==> src/rtl/clk_rst_sequencer.sv <==
// rtl/clk_rst_sequencer.sv - MMCM reset pulsing, lock wait with bounded retries, and game reset release
//
// Ports:
//   clk          board input clock; all logic on its rising edge
//   rst_n        asynchronous active-low reset
//   i_locked     MMCM LOCKED (asynchronous, synchronised here by two flops)
//   i_restart    single-cycle request to restart the whole sequence
//   o_mmcm_rst   MMCM reset, active-high
//   o_game_rst_n game reset, active-low, released only while running
//   o_ready      high only while running
//   o_fault      high only after exhausting lock retries
//   o_retries    failed lock attempts, saturating at MAX_RETRIES

module clk_rst_sequencer #(
  parameter int RST_PULSE_CYCLES = 8,
  parameter int LOCK_TIMEOUT     = 65536,
  parameter int RELEASE_DELAY    = 256,
  parameter int MAX_RETRIES      = 4
) (
  input  logic       clk,
  input  logic       rst_n,
  input  logic       i_locked,
  input  logic       i_restart,
  output logic       o_mmcm_rst,
  output logic       o_game_rst_n,
  output logic       o_ready,
  output logic       o_fault,
  output logic [3:0] o_retries
);

  localparam int MAX_AB  = (RST_PULSE_CYCLES > LOCK_TIMEOUT) ? RST_PULSE_CYCLES : LOCK_TIMEOUT;
  localparam int CNT_MAX = (MAX_AB > RELEASE_DELAY) ? MAX_AB : RELEASE_DELAY;
  localparam int CW      = $clog2(CNT_MAX + 1);

  localparam logic [CW-1:0] PULSE_END   = CW'(RST_PULSE_CYCLES);
  localparam logic [CW-1:0] TIMEOUT_END = CW'(LOCK_TIMEOUT - 1);
  localparam logic [CW-1:0] RELEASE_END = CW'(RELEASE_DELAY - 1);
  localparam logic [CW-1:0] CNT_ONE     = CW'(1);
  localparam logic [3:0]    RETRY_LIMIT = 4'(MAX_RETRIES);

  typedef enum logic [2:0] {
    PULSE     = 3'd0,
    WAIT_LOCK = 3'd1,
    STABILIZE = 3'd2,
    RUN       = 3'd3,
    FAULT     = 3'd4
  } state_t;

  state_t        state;
  state_t        state_next;
  logic [CW-1:0] cnt;
  logic [CW-1:0] cnt_next;
  logic [3:0]    retries_next;
  logic [3:0]    retries_inc;
  logic [1:0]    locked_ff;
  logic          locked_sync;

  assign locked_sync = locked_ff[1];
  assign retries_inc = (o_retries == RETRY_LIMIT) ? o_retries : o_retries + 4'd1;

  always_ff @(posedge clk or negedge rst_n) begin
    if (!rst_n) begin
      locked_ff <= 2'b00;
    end else begin
      locked_ff <= {locked_ff[0], i_locked};
    end
  end

  // The counter counts pulse cycles already spent. After reset or restart the
  // output is already high before the first counted edge, so those start at 0.
  // Re-entry from a failed or lost lock loads 1 because the entry edge itself
  // is the first cycle of the new pulse.
  always_comb begin
    state_next   = state;
    cnt_next     = cnt;
    retries_next = o_retries;

    if (i_restart) begin
      state_next   = PULSE;
      cnt_next     = '0;
      retries_next = 4'd0;
    end else begin
      case (state)
        PULSE: begin
          if (cnt == PULSE_END) begin
            state_next = WAIT_LOCK;
            cnt_next   = '0;
          end else begin
            cnt_next = cnt + CNT_ONE;
          end
        end

        WAIT_LOCK: begin
          // Lock is tested first so it wins over a coincident timeout.
          if (locked_sync) begin
            state_next = STABILIZE;
            cnt_next   = '0;
          end else if (cnt == TIMEOUT_END) begin
            retries_next = retries_inc;
            if (retries_inc == RETRY_LIMIT) begin
              state_next = FAULT;
              cnt_next   = '0;
            end else begin
              state_next = PULSE;
              cnt_next   = CNT_ONE;
            end
          end else begin
            cnt_next = cnt + CNT_ONE;
          end
        end

        STABILIZE: begin
          if (!locked_sync) begin
            state_next = PULSE;
            cnt_next   = CNT_ONE;
          end else if (cnt == RELEASE_END) begin
            state_next = RUN;
            cnt_next   = '0;
          end else begin
            cnt_next = cnt + CNT_ONE;
          end
        end

        RUN: begin
          if (!locked_sync) begin
            state_next = PULSE;
            cnt_next   = CNT_ONE;
          end
        end

        FAULT: begin
          state_next = FAULT;
        end

        default: begin
          state_next = PULSE;
          cnt_next   = '0;
        end
      endcase
    end
  end

  // Outputs decode the next state so they change on the same edge as the state.
  always_ff @(posedge clk or negedge rst_n) begin
    if (!rst_n) begin
      state        <= PULSE;
      cnt          <= '0;
      o_retries    <= 4'd0;
      o_mmcm_rst   <= 1'b1;
      o_game_rst_n <= 1'b0;
      o_ready      <= 1'b0;
      o_fault      <= 1'b0;
    end else begin
      state        <= state_next;
      cnt          <= cnt_next;
      o_retries    <= retries_next;
      o_mmcm_rst   <= (state_next == PULSE);
      o_game_rst_n <= (state_next == RUN);
      o_ready      <= (state_next == RUN);
      o_fault      <= (state_next == FAULT);
    end
  end

endmodule

==> config.mk <==
export PLATFORM = asap7
export DESIGN_NAME = clk_rst_sequencer
export DESIGN_NICKNAME = d
export VERILOG_FILES = /design/src/rtl/clk_rst_sequencer.sv
export SDC_FILE = /design/constraint.sdc
export NUM_CORES = 1
export LEC_CHECK = 0
export ABC_AREA = 1
export BUFFER_PORTS_ARGS = -buffer_cell BUFx2_ASAP7_75t_R
export CORE_UTILIZATION = 45
export CORNER = BC
export CTS_CLUSTER_DIAMETER = 10
export CTS_CLUSTER_SIZE = 14
export DETAILED_ROUTE_END_ITERATION = 12
export SYNTH_ARGS = -nofsm -noshare
export SYNTH_HDL_FRONTEND = slang
export SYNTH_SLANG_ARGS = --single-unit
==> constraint.sdc <==
# times in ps, capacitances in fF
create_clock -name clk -period 370 [get_ports clk]
set_input_delay 37 -clock clk [delete_from_list [all_inputs] [get_ports clk]]
set_output_delay 37 -clock clk [all_outputs]
set_load 0.5 [all_outputs]
==> qor.yml, run 1 <==
detailed_routing:
  drc: 0
  totalWireLength_um: 409
  wl_per_cell_um: 1.40
  dr.pass1.iters: 3
  drtIter0Drc: 28
  vias_per_cell: 5.69
  drtAntennaViolNets: 0
  vias: 1668
  wl_m4_um: 15
  drt-m2-wl_um: 180
  m3_wirelength_um: 201
power_and_ir_drop:
  pwr-share-comb_pct: 10.9
  swShare_pct: 33.5
  fin_total_pwr_mw: 0.143
  power_leakage_nw: 14.9
  p_int_mw: 0.0953
  power.net_switching_mw: 0.0479
  p_clk_share_pct: 40.5
  ir_worst_vdd_uv: 1560
  p_per_area_nw_per_um2: 4590
  pwr-share-seq_pct: 48.6
setup_path:
  rrSetupSlack_ps: 116
  cp-endpoint: "cnt[10]$_DFFE_PN0P_"
  crit_required_ps: 395
  arrival_ps: 279
  path_class: "reg -> reg"
  crit_path_end_kind: "flop"
  r2r-start: "cnt[0]$_DFFE_PN0P_"
  startpoint: "cnt[0]$_DFFE_PN0P_"
  path_max_fanout: 16
  rr_endpoint: "cnt[10]$_DFFE_PN0P_"
  start_kind: "flop"
  reg2reg_depth: 8
layout:
  synthToLayoutAreaGrowth_pct: 13.5
  final_nets: 242
  finalNonFillerCells: 293
  antenna_cells: 0
  drive_gt1_share_pct: 19.8
  utilization_pct: 53.1
floorplan:
  initial_core_util_pct: 46.8
  dieWidth_um: 9.82
  core_sq_um: 58.8
  dieArea_sq_um: 96.4
  io_pins: 12
  die_h_um: 9.82
  row_count: 28
clocking:
  ctsResizeCount: 0
  cts_buffers: 3
  cts_sinks: 28
  cts_root_buf: "BUFx2"
  cts_tree: "built"
  htree_levels: 1
  path_clk_slew_ps: 35
  clk_latency_ps: 39
  postCtsHoldBufs: 1
  cts_setup_buffers: 0
  cts.path.max_buffers: 2
sta:
  setup_viol: 0
  finalHoldViolCount: 0
  fin_setup_tns_ps: 0
  max_freq_mhz: 3930
  tightestPinTransition_ps: 128
  whs_ps: 4.96
  drv_slew: 0
  rsz0062_at_grt: "no"
  relSlewSlack_pct: 60.0
  skew_ps: 4.07
  fin_crit_ps: 254
  min_period_over_period_pct: 68.7
synthesis:
  avgSynthCellArea_sq_um: 0.140
  ys.flop_type: "DFFASRHQNx1"
  syn_inst: 197
  synthArstFlopShare_pct: 100
  synth_top_area_share_pct: 38.6
  yosysWarningCount: 1
  ys_seq_elements: 28
  synth.most_common_cell: "INVx1"
  netlist_top_cells_area: "DFFASRHQNx1 39%, AOI21x1 9.8%, NAND2x1 7.9%"
  synthesis.area_sq_um: 27.5
  yosys-top-cells-count: "31 x INVx1, 28 x DFFASRHQNx1, 25 x NAND2x1, 23 x AOI21x1, 16 x NOR2x1"
  yosysUniqueCellTypes: 26
  seq_area_frac_synth_pct: 38.6
  synth.largest_area_cell: "DFFASRHQNx1"
min_path:
  min_path_cells: 2
  hold_class: "in -> reg"
global_route:
  grtUsageTotal_pct: 5.57
  grt_overflow: 0
  grt_pass1_wl_um: 714
  grt_pass1_vias: 1609
  grt_max_degree: 29
run:
  cap_viol_max_count: 0
place:
  place_hpwl_um: 316
  gp_congestion: 0.547
  dp_cells: 288
  io_buffers: 11
outcome:
  status: "completed"
## stage by stage
stage | setup WS (ps) | area, sq um
final | 116 | 31.2
after floorplan | 143 | 28.7
after global routing | 103 | 31.2
after global placement | 124 | 30.7
after CTS | 113 | 31.2
after detailed placement | 119 | 30.7
## worst min path at each step
stage / start / end / slack, ps
after global placement: locked_ff[0]$_DFF_PN0_ / locked_ff[1]$_DFF_PN0_ / 32
after global routing: i_locked / locked_ff[0]$_DFF_PN0_ / 3
final: i_locked / locked_ff[0]$_DFF_PN0_ / 5
after detailed placement: locked_ff[0]$_DFF_PN0_ / locked_ff[1]$_DFF_PN0_ / 32
after floorplan: rst_n / o_mmcm_rst$_DFF_PN1_ / 11
after CTS: i_locked / locked_ff[0]$_DFF_PN0_ / 4
## cell usage in the layout, fill, tap and decap left out, types with 5 or more instances in the layout
cell type,instances
AND3x1,8
AO21x1,9
AOI21x1,23
BUFx2,15
DFFASRHQNx1,28
INVx1,31
NAND2x1,25
NAND3x1,5
NOR2x1,16
OAI21x1,11
TIEHIx1,28
XOR2x2,13
## power by group through the flow
stage          combinational (mW)  sequential (mW)  clock [mW]
6_report                   0.0156           0.0696      0.0580
5_1_grt                    0.0166           0.0698      0.0630
4_1_cts                    0.0157           0.0697      0.0598
3_5_place_dp               0.0155           0.0719           0
2_1_floorplan              0.0130           0.0717           0
3_3_place_gp               0.0155           0.0718           0
## sequential cells by signal, summed over array words and instances (netlist names)
signal	cells
state	3
cnt	17
o_retries	4
o_mmcm_rst	1
locked_ff	2
o_ready	1
## routing by layer
layer / part of all wire (%) / vias to the layer above / GRT usage [%]
M7: 0 / - / 0
M6: 0 / 0 / 0
M5: 2.7 / 0 / 1.95
M4: 3.7 / 12 / 1.04
M3: 49 / 35 / 11.4
M2: 44 / 947 / 12.6
M1: - / 674 / -
## worst max-delay path: stages (launching register included)
cell and delay [ps]:
DFFASRHQNx1 65, NOR2x2 19, NAND2x2 17, NOR2x2 20, NAND3x2 21, NOR2x2 12
OAI21x1 14, OAI21x1 47, AOI21x1 19
## kinds of logic after synthesis
| group | after synthesis | synth area share (%) |
|---|---|---|
| AOI/OAI and AO/OA | 46 | 18.4 |
| DFF | 28 | 38.6 |
| and+or+nand+nor | 71 | 27.5 |
| buffers and inverters | 37 | 7.21 |
| xor gates and xnor gates | 14 | 8.16 |
| other | 1 | 0.159 |
## layout make-up
class	instances	area, sq um
sequential	28	10.6
fill	341	27.6
tie	28	1.22
timing repair buffer	13	0.962
tap	56	1.63
inverter	33	1.52
multi-input combinational	131	14.9
clock buffer	4	0.394
Power figures use the tool's default switching activity.
==> run 2, diff against run 1 <==
PLACE_DENSITY = 0.66   (was default)
clock period = 220 ps   (was 370 ps; I/O delays follow)
==> run 2 against run 1 <==
- die area stayed put
- fmax is 19% higher
- sequential power is 68% higher
- first-iteration DRC count is 14% lower
- cell count is 5.8% higher
- critical path depth is 1 higher
- count of clock-buffer cells in the layout stayed put
- via count is 5.2% higher
- wire length is 1.7% higher
==> qor.yml, run 2 (synthesis results as in run 1) <==
floorplan:
  dieArea_sq_um: 96.4  # unchanged
  row_count: 28  # unchanged
  dieWidth_um: 9.82  # unchanged
  die_h_um: 9.82  # unchanged
  io_pins: 12  # unchanged
  initial_core_util_pct: 46.8  # unchanged
  core_sq_um: 58.8  # unchanged
place:
  dp_cells: 297  # was 288
  place_hpwl_um: 318  # was 316 um
  dp_slack_ps: 9.23  # was 119 ps
  io_buffers: 11  # unchanged
  gp_congestion: 0.548  # was 0.547
layout:
  drive_gt1_share_pct: 25.6  # was 19.8%
  final_common_cell: "INVx1"  # unchanged
  layout_common_cells: "31 x INVx1, 28 x DFFASRHQNx1, 28 x TIEHIx1"  # unchanged
  utilization_pct: 55.8  # was 53.1%
  top_register: "cnt"  # unchanged
  multi_input_area_sq_um: 14.9  # about the same
  fillers: 330  # was 341
  top_regs: "cnt x17, o_retries x4, state x3"  # unchanged
  seq_area_sq_um: 10.6  # unchanged
  finalNonFillerCells: 310  # was 293
  largest_register_ffs: 17  # unchanged
  antenna_cells: 0  # unchanged
  final_nets: 259  # was 242
  synthToLayoutAreaGrowth_pct: 19.2  # was 13.5%
global_route:
  grt_max_degree: 29  # unchanged
  grt_overflow: 0  # unchanged
  busiest_layer: "M2"  # unchanged
  grt_pass1_vias: 1607  # was 1609
  grtUsageTotal_pct: 5.58  # was 5.57%
  grt_pass1_wl_um: 698  # was 714 um
  grt.m2_usage_pct: 13.1  # was 12.6%
  use_m3_pct: 11.1  # was 11.4%
  grtUsagem4_pct: 0.957  # was 1.04%
setup_path:
  crit_family: "flip-flops"  # was simple AND/OR/NAND/NOR gates
  crit_path_top_delay_cell: "DFFASRHQNx1"  # unchanged
  cpMostUsedCell: "AOI21x1"  # was NOR2x2
  crit_required_ps: 246  # was 395 ps
  crit_chain: "INVx5 > AND3x2 > INVx2 > AOI21x1 > BUFx3 > NOR2x1 > NAND2x1 > XOR2x2 > AOI21x1"  # was NOR2x2 > NAND2x2 > NOR2x2 > NAND3x2 > NOR2x2 > OAI21x1 > OAI21x1 > AOI21x1
  arrival_ps: 239  # was 279 ps
  startpoint: "state[2]$_DFF_PN0_"  # was cnt[0]$_DFFE_PN0P_
  path_depth: 9  # was 8
  path_class: "reg -> reg"  # unchanged
  cp_slowest_stage_delay_ps: 62  # was 65 ps
  rr_endpoint: "cnt[13]$_DFFE_PN0P_"  # was cnt[10]$_DFFE_PN0P_
  reg2reg_depth: 9  # was 8
  cp-endpoint: "cnt[13]$_DFFE_PN0P_"  # was cnt[10]$_DFFE_PN0P_
  start_kind: "flop"  # unchanged
  path_max_fanout: 5  # was 16
  crit_path_end_kind: "flop"  # unchanged
  crit_buf_inv: 3  # was 0
  rrSetupSlack_ps: 7  # was 116 ps
  r2r-start: "state[2]$_DFF_PN0_"  # was cnt[0]$_DFFE_PN0P_
clocking:
  cts_root_buf: "BUFx2"  # unchanged
  cts_buffers: 3  # unchanged
  clk_latency_ps: 39  # about the same
  path_clk_slew_ps: 36  # was 35 ps
  htree_levels: 1  # unchanged
  cts_tree: "built"  # unchanged
  cts_sinks: 28  # unchanged
  cts.path.max_buffers: 2  # unchanged
sta:
  fin_crit_ps: 213  # was 254 ps
  post-route-worst-setup-slack_ps: 7.13  # was 116 ps
  whs_ps: 1.59  # was 4.96 ps
  drv_slew: 0  # unchanged
  setup_viol: 0  # unchanged
  skew_ps: 4.64  # was 4.07 ps
  relSlewSlack_pct: 71.0  # was 60.0%
  tightestPinTransition_ps: 92.9  # was 128 ps
  max_freq_mhz: 4700  # was 3930 MHz
  finalHoldViolCount: 0  # unchanged
  rsz0062_at_grt: "yes"  # was no
  min_period_over_period_pct: 96.8  # was 68.7%
detailed_routing:
  drc: 0  # unchanged
  dr.pass1.iters: 3  # unchanged
  vias: 1754  # was 1668
  totalWireLength_um: 416  # was 409 um
  drtIter0Drc: 24  # was 28
  drt-m2-wl_um: 175  # was 180 um
  m3_wirelength_um: 207  # was 201 um
  drtAntennaViolNets: 0  # unchanged
  wl_per_cell_um: 1.34  # was 1.40 um
  wl_m4_um: 22  # was 15 um
  vias_per_cell: 5.66  # was 5.69
power_and_ir_drop:
  fin_total_pwr_mw: 0.245  # was 0.143 mW
  ir_worst_vdd_uv: 2350  # was 1560 uV
  power_leakage_nw: 16.9  # was 14.9 nW
  p_per_area_nw_per_um2: 7480  # was 4590 nW/um^2
outcome:
  status: "completed"  # unchanged
min_path:
  hold_class: "in -> async"  # was in -> reg
run:
  cap_viol_max_count: 0  # unchanged
run 2: power by group:
group	switching [mW]	total, mW	leakage (nW)	internal (mW)
clock	0.0593	0.0987	0.283	0.0394
combinational	0.0204	0.0301	13.8	0.00968
sequential	0.00285	0.117	2.87	0.114
run 2: repair_timing:
action | in CTS | in global routing
setup buffers | 0 | 5
hold buffers | 4 | 0
resized for setup | 0 | 1
setup endpoints to repair | 0 | 3
hold endpoints to repair | 29 | 0
run 2: how the worst min path moves through the flow:
stage                   from                      to  slack (ps)  cells after the start
floorplan              rst_n    o_mmcm_rst$_DFF_PN1_          -4                      0
global placement    i_locked  locked_ff[0]$_DFF_PN0_          23                      1
detailed placement  i_locked  locked_ff[0]$_DFF_PN0_          23                      1
CTS                 i_locked  locked_ff[0]$_DFF_PN0_         0.8                      3
global route        i_locked  locked_ff[0]$_DFF_PN0_         0.4                      3
finish                 rst_n      state[0]$_DFF_PN0_           2                      2
run 2: layer usage:
layer / share of wire, % / up-vias
M1: - / 708
M3: 50 / 65
M7: 0 / -
M2: 42 / 969
M4: 5.3 / 12
M6: 0 / 0
M5: 2.6 / 0
run 2: area by class of cell:
class	instances	area share [%]
Sequential cell	28	32.4
Inverter	33	4.62
Tie cell	28	3.73
Clock buffer	4	1.20
Multi-Input combinational cell	131	45.4
Timing Repair Buffer	30	7.69
Tap cell	56	4.98
run 2: stage by stage:
step                      cell area (sq um)  setup TNS, ps
after floorplan                        28.7          -58.0
after global placement                 31.7              0
after detailed placement               31.7              0
after CTS                              32.3              0
after global routing                   32.8         -0.294
final                                  32.8              0
